This run uses the IHP SG13G2 PDK with a modified .lib file. The gates' delay, capacitance and power values were changed, so the results differ from those of the original IHP SG13G2. The other PDK files (.lef, .gds, wire RC) are unchanged.

===== src/rtl/nock_dispatch_ctrl_pkg.sv =====
// rtl/nock_dispatch_ctrl_pkg.sv - shared widths, control-mux select codes and dispatch FSM encodings
//
// Purpose: single source for the memory address/data widths, the MUX_* select codes
// used by the shared control mux, and the 3-bit dispatch state encodings.
// Ports: none (package).

package nock_dispatch_ctrl_pkg;

    localparam int ADDR_W = 32;
    localparam int DATA_W = 64;

    localparam logic [2:0] MUX_TRAVERSAL = 3'd0;
    localparam logic [2:0] MUX_EXECUTE   = 3'd1;
    localparam logic [2:0] MUX_CELL      = 3'd2;
    localparam logic [2:0] MUX_INCR      = 3'd3;
    localparam logic [2:0] MUX_EQUAL     = 3'd4;
    localparam logic [2:0] MUX_EDIT      = 3'd5;

    localparam logic [2:0] DISPATCH_IDLE    = 3'd0;
    localparam logic [2:0] DISPATCH_LAUNCH  = 3'd1;
    localparam logic [2:0] DISPATCH_WAIT    = 3'd2;
    localparam logic [2:0] DISPATCH_RELEASE = 3'd3;
    localparam logic [2:0] DISPATCH_RESPOND = 3'd4;

    typedef struct packed {
        logic [3:0] sys_func;
        logic [3:0] state;
        logic       error;
    } done_resp_t;

    // Only the five opcode submodules are legal dispatch targets.
    function automatic logic is_module_sel(input logic [2:0] code);
        return (code >= MUX_EXECUTE) && (code <= MUX_EDIT);
    endfunction

endpackage


===== src/rtl/nock_dispatch_ctrl.sv =====
// rtl/nock_dispatch_ctrl.sv - hands the shared module address/data path from traversal to one opcode submodule and back
//
// Purpose: accepts one dispatch request from traversal, drives the control-mux select,
// pulses module_start, waits for finished, releases the mux back to traversal and
// presents the captured return_sys_func/return_state until traversal accepts it.
// Optional macro: DISPATCH_TIMEOUT_EN adds a WAIT-state timeout (TIMEOUT_CYCLES).
// Ports:
//   clk, rst (async, active-low)
//   req_valid/req_ready/req_sel/req_address/req_data   dispatch request from traversal
//   sel, module_start, module_address, module_data      control mux and submodule drive
//   finished, return_sys_func, return_state             muxed submodule completion
//   done_valid/done_ready/done_sys_func/done_state/done_error   response to traversal
//   busy                                                state != IDLE

module nock_dispatch_ctrl
    import nock_dispatch_ctrl_pkg::*;
#(
    parameter int TIMEOUT_CYCLES = 4096,
    parameter int TIMEOUT_W      = 13
) (
    input  logic              clk,
    input  logic              rst,
    input  logic              req_valid,
    output logic              req_ready,
    input  logic [2:0]        req_sel,
    input  logic [ADDR_W-1:0] req_address,
    input  logic [DATA_W-1:0] req_data,
    output logic [2:0]        sel,
    output logic              module_start,
    output logic [ADDR_W-1:0] module_address,
    output logic [DATA_W-1:0] module_data,
    input  logic              finished,
    input  logic [3:0]        return_sys_func,
    input  logic [3:0]        return_state,
    output logic              done_valid,
    input  logic              done_ready,
    output logic [3:0]        done_sys_func,
    output logic [3:0]        done_state,
    output logic              done_error,
    output logic              busy
);

    logic [2:0] state;
    logic [2:0] target_sel;
    done_resp_t resp;

`ifdef DISPATCH_TIMEOUT_EN
    logic [TIMEOUT_W-1:0] wait_count;
`endif

    always_ff @(posedge clk or negedge rst) begin
        if (!rst) begin
            state          <= DISPATCH_IDLE;
            target_sel     <= MUX_TRAVERSAL;
            module_address <= '0;
            module_data    <= '0;
            resp           <= '0;
`ifdef DISPATCH_TIMEOUT_EN
            wait_count     <= '0;
`endif
        end else begin
            case (state)
                DISPATCH_IDLE: begin
                    if (req_valid) begin
                        module_address <= req_address;
                        module_data    <= req_data;
                        target_sel     <= req_sel;
                        if (is_module_sel(req_sel)) begin
                            resp  <= '0;
                            state <= DISPATCH_LAUNCH;
                        end else begin
                            // Bad target: answer immediately without touching the mux.
                            resp  <= '{sys_func: 4'h0, state: 4'h0, error: 1'b1};
                            state <= DISPATCH_RESPOND;
                        end
                    end
                end
                DISPATCH_LAUNCH: begin
                    // finished here still belongs to the previous owner of the mux.
`ifdef DISPATCH_TIMEOUT_EN
                    wait_count <= '0;
`endif
                    state <= DISPATCH_WAIT;
                end
                DISPATCH_WAIT: begin
                    if (finished) begin
                        resp  <= '{sys_func: return_sys_func, state: return_state, error: 1'b0};
                        state <= DISPATCH_RELEASE;
`ifdef DISPATCH_TIMEOUT_EN
                    end else if (wait_count == TIMEOUT_W'(TIMEOUT_CYCLES - 1)) begin
                        resp  <= '{sys_func: 4'h0, state: 4'h0, error: 1'b1};
                        state <= DISPATCH_RELEASE;
                    end else begin
                        wait_count <= wait_count + TIMEOUT_W'(1);
`endif
                    end
                end
                DISPATCH_RELEASE: begin
                    state <= DISPATCH_RESPOND;
                end
                DISPATCH_RESPOND: begin
                    if (done_ready) begin
                        state <= DISPATCH_IDLE;
                    end
                end
                default: begin
                    state <= DISPATCH_IDLE;
                end
            endcase
        end
    end

    // The mux belongs to the target only while it is being started and awaited.
    assign sel          = (state == DISPATCH_LAUNCH || state == DISPATCH_WAIT) ? target_sel : MUX_TRAVERSAL;
    assign module_start = (state == DISPATCH_LAUNCH);
    assign req_ready    = (state == DISPATCH_IDLE);
    assign busy         = (state != DISPATCH_IDLE);
    assign done_valid   = (state == DISPATCH_RESPOND);
    assign done_sys_func = resp.sys_func;
    assign done_state    = resp.state;
    assign done_error    = resp.error;

endmodule

===== config.mk =====
export PLATFORM = ihp-sg13g2
export DESIGN_NAME = nock_dispatch_ctrl
export DESIGN_NICKNAME = d
export VERILOG_FILES = /design/src/rtl/nock_dispatch_ctrl_pkg.sv /design/src/rtl/nock_dispatch_ctrl.sv
export SDC_FILE = /design/constraint.sdc
export NUM_CORES = 1
export LEC_CHECK = 0
export BUFFER_PORTS_ARGS = -buffer_cell sg13g2_buf_2
export CAP_MARGIN = 20
export CORE_ASPECT_RATIO = 0.6
export CORE_MARGIN = 20
export CORE_UTILIZATION = 43
export CTS_CLUSTER_DIAMETER = 120
export DETAILED_ROUTE_END_ITERATION = 16
export GPL_TIMING_DRIVEN = 0
export LIB_FILES = /design/modified/sg13g2_stdcell_typ_1p20V_25C.lib
export PLACE_DENSITY = 0.77
export SLEW_MARGIN = 20
export SYNTH_ARGS = -nofsm -noshare
export SYNTH_HDL_FRONTEND = slang
export SYNTH_SLANG_ARGS = --single-unit

===== constraint.sdc =====
create_clock -name clk -period 1.6 [get_ports clk]
set_clock_uncertainty 0.2 [all_clocks]
set_input_delay 0.08 -clock clk [delete_from_list [all_inputs] [get_ports clk]]
set_output_delay 0.08 -clock clk [all_outputs]
set_load 0.005 [all_outputs]

===== ihp-sg13g2_excerpts/config.mk =====
# Some lines of ihp-sg13g2/config.mk
# A value set with ?= is a default, which the design's own settings replace.
export DONT_USE_CELLS += \
sg13g2_lgcp_1 \
sg13g2_sighold \
sg13g2_slgcp_1 \
sg13g2_dfrbp_2
export MIN_ROUTING_LAYER    ?= Metal2
export MAX_ROUTING_LAYER    ?= Metal5

===== ihp-sg13g2_excerpts/tech.lef =====
# Some lines of ihp-sg13g2/lef/sg13g2_tech.lef
LAYER Metal2
  TYPE ROUTING ;
  DIRECTION VERTICAL ;
  PITCH 0.48 ;
  WIDTH 0.20 ;
END Metal2
LAYER Metal3
  TYPE ROUTING ;
  DIRECTION HORIZONTAL ;
  PITCH 0.42 ;
  WIDTH 0.20 ;
END Metal3
LAYER Metal4
  TYPE ROUTING ;
  DIRECTION VERTICAL ;
  PITCH 0.48 ;
  WIDTH 0.20 ;
END Metal4
LAYER Metal5
  TYPE ROUTING ;
  DIRECTION HORIZONTAL ;
  PITCH 0.42 ;
  WIDTH 0.20 ;
END Metal5
# Some lines of ihp-sg13g2/lef/sg13g2_stdcell.lef
SITE CoreSite
  CLASS CORE ;
  SIZE 0.48 BY 3.78 ;
END CoreSite

===== ihp-sg13g2_excerpts/setRC.tcl =====
# Some lines of ihp-sg13g2/setRC.tcl
# kohm/um and pF/um, for estimates until the routed wires are extracted.
set_layer_rc -layer Metal2 -resistance 2.53519E-03 -capacitance 1.69121E-04
set_layer_rc -layer Metal3 -resistance 1.54329E-03 -capacitance 1.82832E-04
set_layer_rc -layer Metal4 -resistance 6.31424E-04 -capacitance 1.66454E-04
set_layer_rc -layer Metal5 -resistance 6.84051E-04 -capacitance 8.57431E-05
set_wire_rc -signal -resistance 2.07259E-03 -capacitance 1.73072E-04
set_wire_rc -clock -resistance 2.48603E-03 -capacitance 1.44812E-04

===== ihp-sg13g2_excerpts/modified/cells.lib =====
/* modified .lib (not the original values) */
/* Excerpt of the modified library that the flow read. It holds, for a selection of cell families,
   the type with the most instances after synthesis (run 1). Some cells of the worst setup path
   after synthesis (run 1) are included. Some of that path's arcs have their delay table, with only
   the index points near the path's slews and loads. The other tables are samples, cut to their
   first index points. Everything else is left out. */
/* /design/modified/sg13g2_stdcell_typ_1p20V_25C.lib (modified) */
library (sg13g2_stdcell_typ_1p20V_25C) {
  delay_model : table_lookup;
  capacitive_load_unit (1,pf);
  leakage_power_unit : "1pW";
  time_unit : "1ns";
  voltage_unit : "1V";
  input_threshold_pct_fall : 50;
  input_threshold_pct_rise : 50;
  nom_voltage : 1.2;
  output_threshold_pct_fall : 50;
  output_threshold_pct_rise : 50;
  slew_lower_threshold_pct_fall : 20;
  slew_lower_threshold_pct_rise : 20;
  slew_upper_threshold_pct_fall : 80;
  slew_upper_threshold_pct_rise : 80;
  power_lut_template (POWER_7x7ds1) {
    variable_1 : input_transition_time;
    variable_2 : total_output_net_capacitance;
  }
  lu_table_template (TIMING_DELAY_7x7ds1) {
    variable_1 : input_net_transition;
    variable_2 : total_output_net_capacitance;
  }
  power_lut_template (passive_POWER_7x1ds1) {
    variable_1 : input_transition_time;
  }
  cell (sg13g2_a22oi_1) {
    area : 10.8486;
    cell_leakage_power : 359.66;
    pin (Y) {
      direction : "output";
      function : "!((A1*A2)+(B1*B2))";
      timing () {
        related_pin : "A1";
        timing_sense : negative_unate;
        timing_type : combinational;
        cell_rise (TIMING_DELAY_7x7ds1) {
          index_1 ("0.0186, 0.0966, 0.174");
          index_2 ("0.001, 0.0234");
          values ( \
            "0.0573198, 0.196683", \
            "0.0869497, 0.231987", \
            "0.10457, 0.261374" \
          );
        }
      }
    }
    pin (A1) {
      direction : "input";
      capacitance : 0.00254496;
    }
    pin (A2) {
      direction : "input";
      capacitance : 0.00253847;
    }
    pin (B1) {
      direction : "input";
      capacitance : 0.00249105;
    }
    pin (B2) {
      direction : "input";
      capacitance : 0.00247262;
    }
  }
  cell (sg13g2_and2_1) {
    area : 9.072;
    cell_leakage_power : 183.021;
    pin (X) {
      direction : "output";
      function : "(A*B)";
      timing () {
        related_pin : "A";
        timing_sense : positive_unate;
        timing_type : combinational;
        cell_rise (TIMING_DELAY_7x7ds1) {
          index_1 ("0.0186, 0.0966, 0.174");
          index_2 ("0.001, 0.0234");
          values ( \
            "0.0855238, 0.174256", \
            "0.127048, 0.217036", \
            "0.154298, 0.245352" \
          );
        }
      }
    }
    pin (A) {
      direction : "input";
      capacitance : 0.0021866;
    }
    pin (B) {
      direction : "input";
      capacitance : 0.00218106;
    }
  }
  cell (sg13g2_buf_8) {
    area : 23.5872;
    cell_leakage_power : 1835.63;
    pin (X) {
      direction : "output";
      function : "A";
      timing () {
        related_pin : "A";
        timing_sense : positive_unate;
        timing_type : combinational;
        cell_fall (TIMING_DELAY_7x7ds1) {
          index_1 ("0.0186, 0.0966, 0.174");
          index_2 ("0.001, 0.1872");
          values ( \
            "0.115365, 0.235309", \
            "0.183362, 0.30552", \
            "0.228635, 0.354753" \
          );
        }
      }
      internal_power () {
        related_pin : "A";
        rise_power (POWER_7x7ds1) {
          index_1 ("0.0186, 0.0966");
          index_2 ("0.001, 0.1872, 0.312");
          values ( \
            "0.0605258, 0.0674481, 0.0677983", \
            "0.0593336, 0.0641235, 0.0657797" \
          );
        }
      }
    }
    pin (A) {
      direction : "input";
      capacitance : 0.00650999;
    }
  }
  cell (sg13g2_dfrbpq_1) {
    area : 48.9888;
    cell_leakage_power : 903.613;
    pin (Q) {
      direction : "output";
      function : "IQ";
      timing () {
        related_pin : "CLK";
        timing_sense : non_unate;
        timing_type : rising_edge;
        cell_fall (TIMING_DELAY_7x7ds1) {
          index_1 ("0.0186, 0.0966, 0.174");
          index_2 ("0.001, 0.0234");
          values ( \
            "0.212913, 0.288583", \
            "0.264814, 0.340657", \
            "0.299704, 0.375508" \
          );
        }
      }
    }
    pin (CLK) {
      direction : "input";
      capacitance : 0.00279738;
      internal_power () {
        rise_power (passive_POWER_7x1ds1) {
          index_1 ("0.0186, 0.0966, 0.174");
          values ( \
            "0.0156865, 0.0151379, 0.0151754" \
          );
        }
      }
    }
    pin (D) {
      direction : "input";
      capacitance : 0.00143382;
    }
    pin (RESET_B) {
      direction : "input";
      capacitance : 0.00513753;
    }
    ff (IQ,IQN) {
      clear : "RESET_B'";
      clocked_on : "CLK";
      next_state : "D";
    }
  }
  cell (sg13g2_inv_1) {
    area : 5.4432;
    cell_leakage_power : 100.175;
    pin (Y) {
      direction : "output";
      function : "!(A)";
      timing () {
        related_pin : "A";
        timing_sense : negative_unate;
        timing_type : combinational;
        cell_rise (TIMING_DELAY_7x7ds1) {
          index_1 ("0.0186, 0.0966, 0.174");
          index_2 ("0.001, 0.0234, 0.039");
          values ( \
            "0.0357826, 0.147721, 0.222958", \
            "0.0693101, 0.221639, 0.299875", \
            "0.0860592, 0.280192, 0.367552" \
          );
        }
      }
    }
    pin (A) {
      direction : "input";
      capacitance : 0.00249468;
    }
  }
  cell (sg13g2_mux2_1) {
    area : 18.144;
    cell_leakage_power : 369.509;
    pin (X) {
      direction : "output";
      function : "(!S*A0)+(S*A1)";
      timing () {
        related_pin : "A0";
        timing_sense : positive_unate;
        timing_type : combinational;
        cell_rise (TIMING_DELAY_7x7ds1) {
          index_1 ("0.0186, 0.0966");
          index_2 ("0.001, 0.0234");
          values ( \
            "0.0847611, 0.160528", \
            "0.122863, 0.198986" \
          );
        }
      }
      internal_power () {
        related_pin : "S";
        rise_power (POWER_7x7ds1) {
          index_1 ("0.0186, 0.0966, 0.174");
          index_2 ("0.001, 0.0234");
          values ( \
            "0.0103475, 0.0107814", \
            "0.0102434, 0.0106553", \
            "0.0102078, 0.010539" \
          );
        }
      }
    }
    pin (A0) {
      direction : "input";
      capacitance : 0.00208541;
    }
    pin (A1) {
      direction : "input";
      capacitance : 0.00216346;
    }
    pin (S) {
      direction : "input";
      capacitance : 0.00378773;
    }
  }
  cell (sg13g2_nand2_2) {
    area : 10.8864;
    cell_leakage_power : 298.707;
    pin (Y) {
      direction : "output";
      function : "!(A*B)";
      timing () {
        related_pin : "A";
        timing_sense : negative_unate;
        timing_type : combinational;
        cell_fall (TIMING_DELAY_7x7ds1) {
          index_1 ("0.0966, 0.174, 0.3294");
          index_2 ("0.001, 0.0468");
          values ( \
            "0.0851623, 0.297299", \
            "0.105804, 0.360225", \
            "0.133587, 0.45923" \
          );
        }
      }
    }
    pin (A) {
      direction : "input";
      capacitance : 0.0038023;
    }
    pin (B) {
      direction : "input";
      capacitance : 0.00388493;
    }
  }
  cell (sg13g2_nand2b_1) {
    area : 9.072;
    pin (Y) {
      direction : "output";
      function : "!(!A_N*B)";
      timing () {
        related_pin : "A_N";
        timing_sense : positive_unate;
        timing_type : combinational;
        cell_rise (TIMING_DELAY_7x7ds1) {
          index_1 ("0.0186, 0.0966");
          index_2 ("0.001, 0.0234, 0.039");
          values ( \
            "0.0911573, 0.205735, 0.281897", \
            "0.149522, 0.265099, 0.341588" \
          );
        }
      }
    }
    pin (A_N) {
      direction : "input";
      capacitance : 0.00152468;
    }
    pin (B) {
      direction : "input";
      capacitance : 0.00205725;
    }
  }
  cell (sg13g2_nor2_2) {
    area : 10.8864;
    pin (Y) {
      direction : "output";
      function : "!(A+B)";
      timing () {
        related_pin : "A";
        timing_sense : negative_unate;
        timing_type : combinational;
        cell_rise (TIMING_DELAY_7x7ds1) {
          index_1 ("0.0186, 0.0966, 0.174");
          index_2 ("0.001, 0.0234");
          values ( \
            "0.0669708, 0.180545", \
            "0.106638, 0.232727", \
            "0.126804, 0.273241" \
          );
        }
      }
    }
    pin (A) {
      direction : "input";
      capacitance : 0.00417839;
    }
    pin (B) {
      direction : "input";
      capacitance : 0.00403511;
    }
  }
  cell (sg13g2_nor2b_2) {
    area : 12.7008;
    cell_leakage_power : 271.598;
    pin (Y) {
      direction : "output";
      function : "!(A+!B_N)";
      timing () {
        related_pin : "A";
        timing_sense : negative_unate;
        timing_type : combinational;
        cell_rise (TIMING_DELAY_7x7ds1) {
          index_1 ("0.0186, 0.0966, 0.174");
          index_2 ("0.001, 0.0468");
          values ( \
            "0.0522272, 0.283761", \
            "0.087219, 0.343813", \
            "0.104895, 0.400897" \
          );
        }
      }
    }
    pin (A) {
      direction : "input";
      capacitance : 0.00408359;
    }
    pin (B_N) {
      direction : "input";
      capacitance : 0.00192994;
    }
  }
  cell (sg13g2_o21ai_1) {
    area : 9.072;
    cell_leakage_power : 206.423;
    pin (Y) {
      direction : "output";
      function : "!((A1+A2)*B1)";
      timing () {
        related_pin : "A1";
        timing_sense : negative_unate;
        timing_type : combinational;
        cell_rise (TIMING_DELAY_7x7ds1) {
          index_1 ("0.0186, 0.0966");
          index_2 ("0.001, 0.0234");
          values ( \
            "0.0741941, 0.248226", \
            "0.105837, 0.284196" \
          );
        }
      }
    }
    pin (A1) {
      direction : "input";
      capacitance : 0.00252866;
    }
    pin (A2) {
      direction : "input";
      capacitance : 0.00250545;
    }
    pin (B1) {
      direction : "input";
      capacitance : 0.00240722;
    }
  }
  cell (sg13g2_xnor2_1) {
    area : 14.5152;
    cell_leakage_power : 274.621;
    pin (Y) {
      direction : "output";
      function : "!(A^B)";
      timing () {
        related_pin : "A";
        timing_sense : non_unate;
        timing_type : combinational;
        cell_rise (TIMING_DELAY_7x7ds1) {
          index_1 ("0.0186, 0.0966");
          index_2 ("0.001, 0.0234, 0.039");
          values ( \
            "0.0576599, 0.1976, 0.292928", \
            "0.0868541, 0.231698, 0.327412" \
          );
        }
      }
    }
    pin (A) {
      direction : "input";
      capacitance : 0.00393525;
    }
    pin (B) {
      direction : "input";
      capacitance : 0.00356182;
    }
  }
}

The following results are with the modified .lib, not the original.
## The excerpt's cells in the synthesized netlist (run 1)

Instances and area:

| cell type | number | area (um2) |
|---|---|---|
| dfrbpq_1 | 111 | 5,437.8 |
| mux2_1 | 90 | 1,633.0 |
| inv_1 | 12 | 65.3 |
| buf_8 | 10 | 235.9 |
| a22oi_1 | 9 | 97.6 |
| and2_1 | 5 | 45.4 |
| nor2b_2 | 2 | 25.4 |
| xnor2_1 | 1 | 14.5 |
| nand2_2 | 1 | 10.9 |
| nor2_2 | 1 | 10.9 |
| nand2b_1 | 1 | 9.1 |
| o21ai_1 | 1 | 9.1 |
| types not in the excerpt (9) | 21 | 326.6 |
| all cells | 265 | 7,921.3 |

## Cell delays on the worst setup path before layout (run 1)

OpenSTA, ideal clock, no wires.

- Path kind: register to register
- Clock arrival at the launching flip-flop: 0.0000 ns

Arc by arc:

| cell type | timing arc | edge in and out | input slew (ns) | fanout | output load (pF) | cell delay (ns) |
|---|---|---|---|---|---|---|
| dfrbpq_1 | CLK -> Q | rise -> fall | 0.0000 | 5 | 0.0130 | 0.2411 |
| nor2_2 | A -> Y | fall -> rise | 0.0675 | 4 | 0.0106 | 0.1441 |
| nand2_2 | A -> Y | rise -> fall | 0.1144 | 1 | 0.0064 | 0.1161 |
| buf_8 | A -> X | fall -> fall | 0.0844 | 10 | 0.0704 | 0.2181 |
| buf_16 | A -> X | fall -> fall | 0.0791 | 10 | 0.0377 | 0.1802 |
| nor2b_2 | A -> Y | fall -> rise | 0.0458 | 2 | 0.0038 | 0.0789 |
| nand2b_1 | A_N -> Y | rise -> rise | 0.0660 | 1 | 0.0014 | 0.1288 |

- Data arrival time: 1.1073 ns
- Data required time: 1.2268 ns
- Slack: 0.1195 ns

The following results are with the modified .lib, not the original.
==> metrics.md, run 1 <==
| Metric | Value |
|---|---|
| Largest cells by area after synthesis | `dfrbpq_1 (69%), mux2_1 (21%), buf_8 (3.0%), mux2_2 (2.3%), a22oi_1 (1.2%)` |
| Area grow syn2layout | `69.2%` |
| Gpl congestion | `0.608` |
| Pin count of the biggest net entering global routing | `17` |
| Hold WS | `around 0.17 ns` |
| Fraction of layout cells with a size suffix above 1 | `between 40% and 50%` |
| Die ar. | `31200 um^2` |
| Slew margin rel. | `around 82%` |
| First DRT Iteration DRCs | `around 180` |
| DR WL/cell | `35.1 um` |
| Top-Level Pins | `roughly 220` |
| Final Cycle Share | `114%` |
| Post-synthesis register bit count | `111` |
| Residual DRC | `0` |
| Worst EP required | `1.76 ns` |
| P_sw | `about 0.0025 W` |
| Clk buf depth | `2` |
| CTS tree | `built` |
| Netlist cell types | `21` |
| Num Clock Sinks | `111` |
| Critical path peak fanout | `8` |
| Syn avg cell area | `around 30 um^2` |
| Routed wl Metal3 | `around 11000 um` |
| Leakage Power | `a little over 800 nW` |
| # nets final | `a little under 800` |
| Outcome | `finished with violations` |
| Vias | `3659` |
| Max-fanout violation count | `1` |
| Drt total wl | `~23000 um` |
| Critical Path Sink Type | `register` |
| Die width | `roughly 220 um` |
| Fin cells | `about 660` |
| Synthesized Nets | `roughly 380` |
| Measured slew at the worst slew-check pin | `about 0.44 ns` |
| Global-route wire length before repair | `approximately 32000 um` |
| # setup viols final | `approximately 100` |
| Pins Over Slew Limit | `0` |
| Critical Path Start Type | `register` |
| Final setup margin | `-0.218 ns` |
| Top FF cell, synth | `dfrbpq_1` |
| Post-DR vias/cell | `5.58` |
| GRT Total Usage | `a little under a tenth` |
| Setup Crit Path Kind | `register to register` |
| Row cnt | `27` |
| Fmax | `550 MHz` |
| Hpwl dp | `roughly 16000 um` |
| Final antenna-violating net count | `0` |
| First drt pass iteration count | `6` |
| P per Cell Area | `~1300 nW/um^2` |
| Clock root buffer | `buf_8` |
| Unrepaired setup endpoints after global routing | `true` |
| Initial antenna violation count | `0` |
| Vias in the first global route | `about 4000` |
| Cell count after synthesis | `around 270` |
| Well Taps | `0` |
| Clock Power Share | `between 10% and 20%` |
| Initial Util | `44.4%` |
| Total of warnings raised by yosys | `1` |
| Failing checks | `fanout limit, setup timing` |
| H-Tree Depth | `4` |
| Clock buffer count from CTS | `17` |
| Post-synthesis sequential area ratio | `approximately two thirds` |
| Post-synth top area share | `68.6%` |
| PortBufs | `approximately 220` |
| WL Metal2 | `approximately 12000 um` |
| Setup Total Neg Slack | `-11.61 ns` |
| Clk Latency, worst-skew pair | `around 0.53 ns` |
| Int Power | `between 0.01 and 0.015 W` |
| Worst VDD drop | `about 11 mV` |
| Largest area contributor in the synthesized netlist | `dfrbpq_1` |
| Worst hold path class | `input pin to async pin` |
| CP Data Arrival Time | `1.98 ns` |
| Combinational power share | `a little under a third` |
| Flop pwr share | `about half` |
| Maxcap violations | `0` |
| Post-Place Cells | `519` |
| DR WL Metal4 | `425 um` |
| Cell Area, Synth | `about 7900 um^2` |
| Hold Vio Cnt, Final | `0` |
| Overflow after GRT | `0` |
| Switching Fraction | `14.6%` |
| ANT cells | `0` |
| Core area | `between 15000 and 20000 um^2` |
| Tmin final | `roughly 1.8 ns` |
| DIE HEIGHT | `145 um` |
| Reg clk slew, reported paths | `approximately 0.060 ns` |
## worst max-delay path: stages (launching register included)
cell,delay (ns)
dfrbpq_2,0.29
nor2b_2,0.11
nand2_2,0.12
buf_8,0.18
buf_16,0.18
buf_16,0.17
buf_16,0.15
nor2b_2,0.10
nand2b_1,0.15
## cell families after synthesis
logic type	synth area share [%]
and+or+nand+nor	1.95
muxes	22.9
DFF	68.6
buffers and inverters	4.56
xor gates and xnor gates	0.183
AOI/OAI and AO/OA	1.78
## flip-flops by register name, summed over array words and instances, names as in the netlist
register	count
done_error	1
done_state	4
done_sys_func	4
module_address	32
module_data	64
state	3
target_sel	3
## power by group through the flow
stage / Clock, W / Combinational, W / Sequential, W
2_1_floorplan: 0 / 0.00190 / 0.00844
3_3_place_gp: 0 / 0.00388 / 0.00846
3_5_place_dp: 0 / 0.00411 / 0.00845
4_1_cts: 0.00327 / 0.00488 / 0.00839
5_1_grt: 0.00337 / 0.00555 / 0.00851
6_report: 0.00324 / 0.00531 / 0.00841
## layout by cell type, fill, tap and decap left out
master	count
nor3_1	2
mux2_1	90
dfrbpq_1	108
nand2b_1	1
buf_2	226
nor2_2	2
and3_1	1
buf_8	9
nor2_1	1
buf_16	33
mux2_2	9
a22oi_1	9
dlygate4sd3_1	110
and2_1	5
inv_1	10
dfrbpq_2	3
inv_2	2
buf_4	2
a21oi_1	1
o21ai_1	1
xnor2_1	1
a21o_1	2
nor2b_2	2
nand2_2	2
buf_1	24
## stage by stage
stage | util (%) | power, W | setup WS [ns] | area, um^2
floorplan | - | 0.0103 | 0.120 | 7920
global placement | 55.8 | 0.0123 | -1.55 | 9940
detailed placement | 57.0 | 0.0126 | -1.20 | 10200
CTS | 73.4 | 0.0165 | -0.208 | 13100
global route | 75.2 | 0.0174 | -0.275 | 13400
finish | 75.2 | 0.0170 | -0.218 | 13400
## path summary, 6_finish.rpt
check	startpoint	endpoint	slack, ns	cells past startpoint
setup reg to reg	state[1]$_DFFE_PN0P_	state[2]$_DFFE_PN0P_	-0.22	8
hold / removal	rst	target_sel[2]$_DFFE_PN0P_	0.17	3
hold reg to reg	done_error$_DFFE_PN0P_	done_error$_DFFE_PN0P_	0.21	1
min in group clk	done_error$_DFFE_PN0P_	done_error$_DFFE_PN0P_	0.21	1
setup / recovery	state[1]$_DFFE_PN0P_	state[2]$_DFFE_PN0P_	-0.22	8
max in group asynchronous	rst	module_data[10]$_DFFE_PN0P_	0.18	5
## cells in the mapped netlist, types with 2 or more instances
cell type	n
a21o_1	2
a22oi_1	9
and2_1	5
buf_1	2
buf_8	10
dfrbpq_1	111
inv_1	12
mux2_1	90
mux2_2	9
nor2_1	2
nor2b_2	2
nor3_1	2
## cell type report
class                      count  area (um^2)
clock buffer                  18          764
multi-input combinational    129         2130
timing repair buffer         377         4650
buffer                         9          343
inverter                      12         68.9
fill                         625         4430
sequential                   111         5440
## layer usage
layer   global-route usage (%)  vias up  share of wire [%]
Metal1                       -     1803                  -
Metal3                    15.5       65                 46
Metal4                   0.210        2                1.8
Metal5                       0        -              0.030
Metal2                    22.9     1789                 52
## what timing repair did
item | in CTS | in global routing
hold endpoints to repair | 111 | 1
setup endpoints to repair | 128 | 120
resized for setup | 55 | 17
setup buffers | 7 | 6
hold buffers | 109 | 1
pin swaps | 7 | 11
Power figures use the tool's default switching activity.
==> run 2, diff against run 1 <==
--- a/config.mk
+++ b/config.mk
@@ -14,7 +14,7 @@
 export DETAILED_ROUTE_END_ITERATION = 16
 export GPL_TIMING_DRIVEN = 0
 export LIB_FILES = /design/modified/sg13g2_stdcell_typ_1p20V_25C.lib
-export PLACE_DENSITY = 0.77
+export PLACE_DENSITY = 0.78
 export SLEW_MARGIN = 20
 export SYNTH_ARGS = -nofsm -noshare
 export SYNTH_HDL_FRONTEND = slang
==> constraint.sdc (replaced) <==
create_clock -name clk -period 1.6 [get_ports clk]
set_clock_uncertainty 0.2 [all_clocks]
set_input_delay 0.08 -clock clk [delete_from_list [all_inputs] [get_ports clk]]
set_output_delay 0.08 -clock clk [all_outputs]
set_load 0.01 [all_outputs]
The following results are with the modified .lib, not the original.
==> run 2 against run 1 <==
Net effect:
- the run still ends with fanout limit, setup timing unresolved
- sequential power about the same
- utilization rose by 0.92 points
- routed wire length is 1.6% higher
- worst setup slack got worse by 0.0053 ns
- register-to-register slack improved by 0.02 ns
- sequential share of layout area fell by 0.49 points
- flip-flop and latch count stayed put
- clock-buffer cell count unchanged
- combinational power rose by 9.2%
- largest cell class unchanged
==> metrics.md, run 2 (synthesized netlist as in run 1, its figures left out) <==
| Metric | Value |
|---|---|
| ANT cells | `0 (unchanged)` |
| Largest registers | `module_data x64, module_address x32` |
| Measured slew at the worst slew-check pin | `0.434 ns (-0.00627 ns)` |
| Worst path cell trace | `nor2_2 > buf_1 > nand2_2 > inv_2 > buf_2` |
| Reg clk slew, reported paths | `0.06 ns (about the same)` |
| Vias in the first global route | `4030 (+0.099%)` |
| Worst hold path class | `input pin to register` |
| Clk buf depth | `2 (unchanged)` |
| Failing checks | `fanout limit, setup timing` |
| Area grow syn2layout | `71.2%` |
| CTS tree | `built` |
| # fillers | `596 (-4.6%)` |
| Reg area | `5440 um^2 (unchanged)` |
| First drt pass iteration count | `4 (-2)` |
| # nets final | `778 (+1.2%)` |
| Placed inst area | `10200 um^2 (unchanged)` |
| First DRT Iteration DRCs | `190 (+8.0%)` |
| H-Tree Depth | `4 (unchanged)` |
| Worst EP required | `1.32 ns (-0.44 ns)` |
| Slew margin rel. | `82.7% (+0.25 points)` |
| Final Cycle Share | `114% (+0.33 points)` |
| Pin count of the biggest net entering global routing | `17 (unchanged)` |
| DR WL/cell | `35.2 um (+0.26%)` |
| Initial antenna violation count | `0 (unchanged)` |
| Clk Latency, worst-skew pair | `0.52 ns (about the same)` |
| Setup WS pre-CTS | `-1.18 ns (+0.0173 ns)` |
| Setup Crit Path Kind | `register to primary output` |
| Setup Total Neg Slack | `-12.73 ns (-1.12 ns)` |
| Pins Over Slew Limit | `0 (unchanged)` |
| Final instance area | `13600 um^2 (+1.2%)` |
| CP Data Arrival Time | `1.54 ns (-0.44 ns)` |
| Fraction of layout cells with a size suffix above 1 | `45.3% (+1.1 points)` |
| Post-Place Cells | `519 (unchanged)` |
| Largest register FFs | `64 (unchanged)` |
| Hpwl dp | `15700 um (-0.37%)` |
| Fmax | `548 MHz (-0.29%)` |
| Global-route wire length before repair | `33200 um (+2.3%)` |
| Post-DR vias/cell | `5.40 (-3.1%)` |
| Overflow after GRT | `0 (unchanged)` |
| Maxcap violations | `0 (unchanged)` |
| Footprint of the multi-input gates | `2140 um^2 (+0.34%)` |
| Drt total wl | `23400 um (+1.6%)` |
| Hold WS | `0.145 ns (-0.0262 ns)` |
| Critical Path Sink Type | `primary output` |
| GRT Total Usage | `9.69% (+0.20 points)` |
| Top-Level Pins | `224 (unchanged)` |
| Slowest CP cell | `dfrbpq_2` |
| CP peak stage delay | `0.29 ns (about the same)` |
| PortBufs | `223 (unchanged)` |
| P per Cell Area | `1290 nW/um^2 (+1.6%)` |
| Critical Path Start Type | `register` |
| WHS Path Cells | `6` |
| Vias | `3594 (-1.8%)` |
| Num Clock Sinks | `111 (unchanged)` |
| Fin cells | `665 (+1.4%)` |
| Die ar. | `31200 um^2 (unchanged)` |
| Core area | `17800 um^2 (unchanged)` |
| R2R cell count | `7 (-1)` |
| Most frequent cells in the layout | `buf_2 (232), dlygate4sd3_1 (110), dfrbpq_1 (108)` |
| Critical path peak fanout | `3 (-5)` |
| Residual DRC | `0 (unchanged)` |
| Clock root buffer | `buf_8` |
| Row cnt | `27 (unchanged)` |
| # setup viols final | `101 (unchanged)` |
| Most common cell after layout, fill and taps aside | `buf_2` |
| Outcome | `finished with violations` |
| DIE HEIGHT | `145 um (unchanged)` |
| Clock buffer count from CTS | `17 (unchanged)` |
| Well Taps | `0 (unchanged)` |
| Max-fanout violation count | `1 (unchanged)` |
| Gpl congestion | `0.601 (-1.2%)` |
| Tmin final | `1.82 ns (+0.00533 ns)` |
| Worst VDD drop | `11.9 mV (+7.6%)` |
| Biggest register | `module_data` |
| Leakage Power | `831 nW (+0.20%)` |
| Die width | `215 um (unchanged)` |
| Initial Util | `44.4% (unchanged)` |
| Final antenna-violating net count | `0 (unchanged)` |
| Final setup margin | `-0.223 ns (-0.00533 ns)` |
| Unrepaired setup endpoints after global routing | `true` |
| Hold Vio Cnt, Final | `0 (unchanged)` |
[run 2: cell count changes in the layout (fill, tap and decap cells not counted), sizes merged]
cell and delta:
buf +9
[run 2: final cells by class]
class | count | share of cell area, %
plain buffers | 9 | 2.85
flip-flops and latches | 111 | 40.1
inverters | 12 | 0.535
repair buffers | 386 | 35.1
multi-input cells | 129 | 15.8
clock buffers | 18 | 5.63
[run 2: path summary, 6_finish.rpt]
path	from	to	slack [ns]
max in group asynchronous	rst	module_data[22]$_DFFE_PN0P_	0.17
hold / removal	req_valid	state[0]$_DFFE_PN0P_	0.14
setup reg to reg	state[1]$_DFFE_PN0P_	module_data[12]$_DFFE_PN0P_	-0.20
hold reg to reg	done_error$_DFFE_PN0P_	done_error$_DFFE_PN0P_	0.21
min in group asynchronous	rst	state[0]$_DFFE_PN0P_	0.20
setup / recovery	state[0]$_DFFE_PN0P_	req_ready	-0.22
[run 2: routing by layer]
layer / part of all wire, % / GRT usage (%) / vias to the layer above / routed length, um
Metal1: - / - / 1818 / -
Metal5: 0 / 0 / - / 0
Metal3: 46 / 16.0 / 63 / 10700
Metal2: 53 / 23.1 / 1713 / 12300
Metal4: 1.7 / 0.392 / 0 / 409
[run 2: timing repair]
| item | in CTS | in global routing |
|---|---|---|
| gates resized for setup | 59 | 28 |
| endpoints found under the setup margin | 176 | 131 |
| hold buffers | 110 | 0 |
| setup buffers | 15 | 10 |
| endpoints found under the hold margin | 111 | 0 |
| pin swaps | 7 | 13 |
[run 2: power by group]
part,switching [W],internal [W],total [W]
Clock,0.000690,0.00253,0.00322
Sequential,0.000432,0.00798,0.00842
Combinational,0.00161,0.00418,0.00580
[run 2: metrics by stage]
step	total power, W	utilization, %
3_3_place_gp	0.0126	55.8
3_5_place_dp	0.0128	57.0
2_1_floorplan	0.0106	-
4_1_cts	0.0169	74.0
6_report	0.0174	76.1
5_1_grt	0.0179	76.1
[run 2: critical path: cells and delay by family, from the launching register on]
family | cells | cell delay (ns)
buffers and inverters | 3 | 0.44
AND/OR/NAND/NOR | 2 | 0.28
flip-flops | 1 | 0.29
==> run 3, diff against run 2 <==
--- a/config.mk
+++ b/config.mk
@@ -10,6 +10,7 @@
 export CORE_ASPECT_RATIO = 0.6
 export CORE_MARGIN = 20
 export CORE_UTILIZATION = 43
+export CTS_BUF_LIST = sg13g2_buf_16
 export CTS_CLUSTER_DIAMETER = 120
 export DETAILED_ROUTE_END_ITERATION = 16
 export GPL_TIMING_DRIVEN = 0
The following results are with the modified .lib, not the original.
==> run 3 against run 2 <==
Net effect:
- the flow still finishes with violations (fanout limit, setup timing)
- clock-buffer cell count decreased by 1
- utilization about the same
- power decreased by 0.19%
- final cell count decreased by 0.75%
- hold slack got worse by 0.066 ns
- clock power about the same
- critical endpoint is now module_data[35]$_DFFE_PN0P_
- via count increased by 1.4%
- non-clock buffer count decreased by 5
- die area unchanged
- first-iteration DRC count increased by 3.2%
- critical path depth increased by 2
- routed wire length increased by 0.66%
- highest routed layer unchanged
==> metrics.md, run 3 (synthesized netlist as in run 1, its figures left out) <==
| Metric | Value |
|---|---|
| First DRT Iteration DRCs | `196 (+3.2%)` |
| Tmin final | `1.75 ns (-0.0720 ns)` |
| Area grow syn2layout | `71.2% (about the same)` |
| Clk buf depth | `2 (unchanged)` |
| Gpl congestion | `0.601 (unchanged)` |
| Die width | `215 um (unchanged)` |
| Worst hold path class | `input pin to async pin` |
| Global-route wire length before repair | `33300 um (+0.28%)` |
| GRT Total Usage | `9.69% (about the same)` |
| Routed wl Metal3 | `10800 um (+1.4%)` |
| First drt pass iteration count | `4 (unchanged)` |
| Failing checks | `fanout limit, setup timing` |
| Num Clock Sinks | `111 (unchanged)` |
| Critical path peak fanout | `8 (+5)` |
| Overflow after GRT | `0 (unchanged)` |
| WL Metal2 | `12200 um (-0.79%)` |
| Well Taps | `0 (unchanged)` |
| DR WL/cell | `35.7 um (+1.4%)` |
| Worst path cell trace | `nor2b_2 > nand2_2 > buf_8 > buf_16 > buf_16 > buf_16 > mux2_1` |
| Vias in the first global route | `4068 (+0.94%)` |
| Leakage Power | `835 nW (+0.51%)` |
| Max-fanout violation count | `1 (unchanged)` |
| PortBufs | `223 (unchanged)` |
| Vias | `3645 (+1.4%)` |
| Most common cell after layout, fill and taps aside | `buf_2` |
| Largest register FFs | `64 (unchanged)` |
| Post-DR vias/cell | `5.52 (+2.2%)` |
| Pin count of the biggest net entering global routing | `17 (unchanged)` |
| Setup Crit Path Kind | `register to register` |
| P per Cell Area | `1280 nW/um^2 (-0.15%)` |
| Most frequent cells in the layout | `buf_2 (227), dlygate4sd3_1 (109), dfrbpq_1 (108)` |
| ANT cells | `0 (unchanged)` |
| Biggest register | `module_data` |
| Fraction of layout cells with a size suffix above 1 | `46.2% (+0.95 points)` |
| CP peak stage delay | `0.28 ns (about the same)` |
| Clock root buffer | `buf_16` |
| Final antenna-violating net count | `0 (unchanged)` |
| # setup viols final | `100 (-0.99%)` |
| Row cnt | `27 (unchanged)` |
| # nets final | `773 (-0.64%)` |
| Critical Path Sink Type | `register` |
| Residual DRC | `0 (unchanged)` |
| Top-Level Pins | `224 (unchanged)` |
| DR WL Metal4 | `508 um (+24%)` |
| Hold Vio Cnt, Final | `0 (unchanged)` |
| Slowest CP cell | `dfrbpq_2` |
| Worst EP required | `1.62 ns (+0.30 ns)` |
| CP Data Arrival Time | `1.77 ns (+0.23 ns)` |
| Drt total wl | `23600 um (+0.66%)` |
| Pins Over Slew Limit | `0 (unchanged)` |
| Worst path top cell family by delay | `buffers and inverters` |
| Measured slew at the worst slew-check pin | `0.435 ns (+0.000789 ns)` |
| Die ar. | `31200 um^2 (unchanged)` |
| Core area | `17800 um^2 (unchanged)` |
| Unrepaired setup endpoints after global routing | `true` |
| Hpwl dp | `15700 um (unchanged)` |
| Final Util | `76.0% (about the same)` |
| H-Tree Depth | `4 (unchanged)` |
| Largest registers | `module_data x64, module_address x32` |
| Initial Util | `44.4% (unchanged)` |
| Critical Path Start Type | `register` |
| Fmax | `571 MHz (+4.1%)` |
| DIE HEIGHT | `145 um (unchanged)` |
| Final setup margin | `-0.151 ns (+0.0720 ns)` |
| Clock buffer count from CTS | `17 (unchanged)` |
| Maxcap violations | `0 (unchanged)` |
| Critical Path Most Common Cell | `buf_16` |
| Final Cycle Share | `109% (-4.5 points)` |
| CTS tree | `built` |
| Reg clk slew, reported paths | `0.05 ns (about the same)` |
| Clk Latency, worst-skew pair | `0.38 ns (-0.14 ns)` |
| Worst VDD drop | `12.9 mV (+9.1%)` |
| Outcome | `finished with violations` |
| WP buf/inv | `4 (+1)` |
| Slew margin rel. | `82.7% (about the same)` |
| Post-layout power | `0.0174 W (-0.19%)` |
| Initial antenna violation count | `0 (unchanged)` |
[run 3: cell types whose count changed in the layout (fill, tap and decap cells not counted), moves of 3 or more]
cell | previous run | this run
buf_1 | 25 | 19
buf_2 | 232 | 227
buf_4 | 2 | 8
inv_1 | 8 | 5
inv_2 | 4 | 7
[run 3: report_power, final]
group / internal, W / switching, W
registers: 0.00800 / 0.000441
logic: 0.00413 / 0.00163
clock network: 0.00252 / 0.000688
total: 0.0147 / 0.00275
[run 3: cell type report]
type                    instances  area (um^2)
plain buffers                  10          410
clock buffers                  17          771
clock inverters                 1         5.44
fillers                       581         4270
inverters                      12         83.5
multi-input cells             129         2130
flip-flops and latches        111         5440
repair buffers                380         4710
[run 3: stage by stage]
| step | worst slack [ns] | TNS, ns | hold slack, ns | instances | cell area (um^2) |
|---|---|---|---|---|---|
| finish | -0.151 | -11.27 | 0.0785 | 660 | 13600 |
| global route | -0.233 | -19.40 | 0.0896 | 660 | 13600 |
| CTS | -0.177 | -10.46 | 0.0176 | 651 | 13200 |
| detailed placement | -1.18 | -137.63 | 0.153 | 519 | 10200 |
| global placement | -1.56 | -167.48 | 0.151 | 488 | 9940 |
| floorplan | 0.120 | 0 | 0.0139 | 265 | 7920 |
[run 3: worst reg2reg max path, stage delays in order, from the launching register on]
cell	delay, ns
dfrbpq_2	0.28
nor2b_2	0.11
nand2_2	0.13
buf_8	0.19
buf_16	0.19
buf_16	0.18
buf_16	0.15
mux2_1	0.16
[run 3: worst paths after layout]
kind,depth (start not counted),slack [ns],from,to
worst min register to register,1,0.21,module_address[7]$_DFFE_PN0P_,module_address[7]$_DFFE_PN0P_
worst min-delay path,2,0.08,rst,state[2]$_DFFE_PN0P_
min in group clk,5,0.16,req_valid,state[0]$_DFFE_PN0P_
worst max register to register,7,-0.15,state[1]$_DFFE_PN0P_,module_data[35]$_DFFE_PN0P_
worst max-delay path,7,-0.15,state[1]$_DFFE_PN0P_,module_data[35]$_DFFE_PN0P_
max in group asynchronous,5,0.08,rst,done_sys_func[3]$_DFFE_PN0P_
[run 3: repair_timing]
action / in CTS / in global routing
endpoints found under the setup margin: 172 / 176
setup buffers: 7 / 11
hold buffers: 109 / 0
pin swaps: 2 / 13
resized for setup: 62 / 33
endpoints found under the hold margin: 110 / 0
[run 3: layer usage]
layer | global-route usage, % | vias up | part of all wire (%)
Metal5 | 0 | - | 0
Metal4 | 0.280 | 0 | 2.2
Metal3 | 16.2 | 83 | 46
Metal2 | 23.0 | 1750 | 52
Metal1 | - | 1812 | -
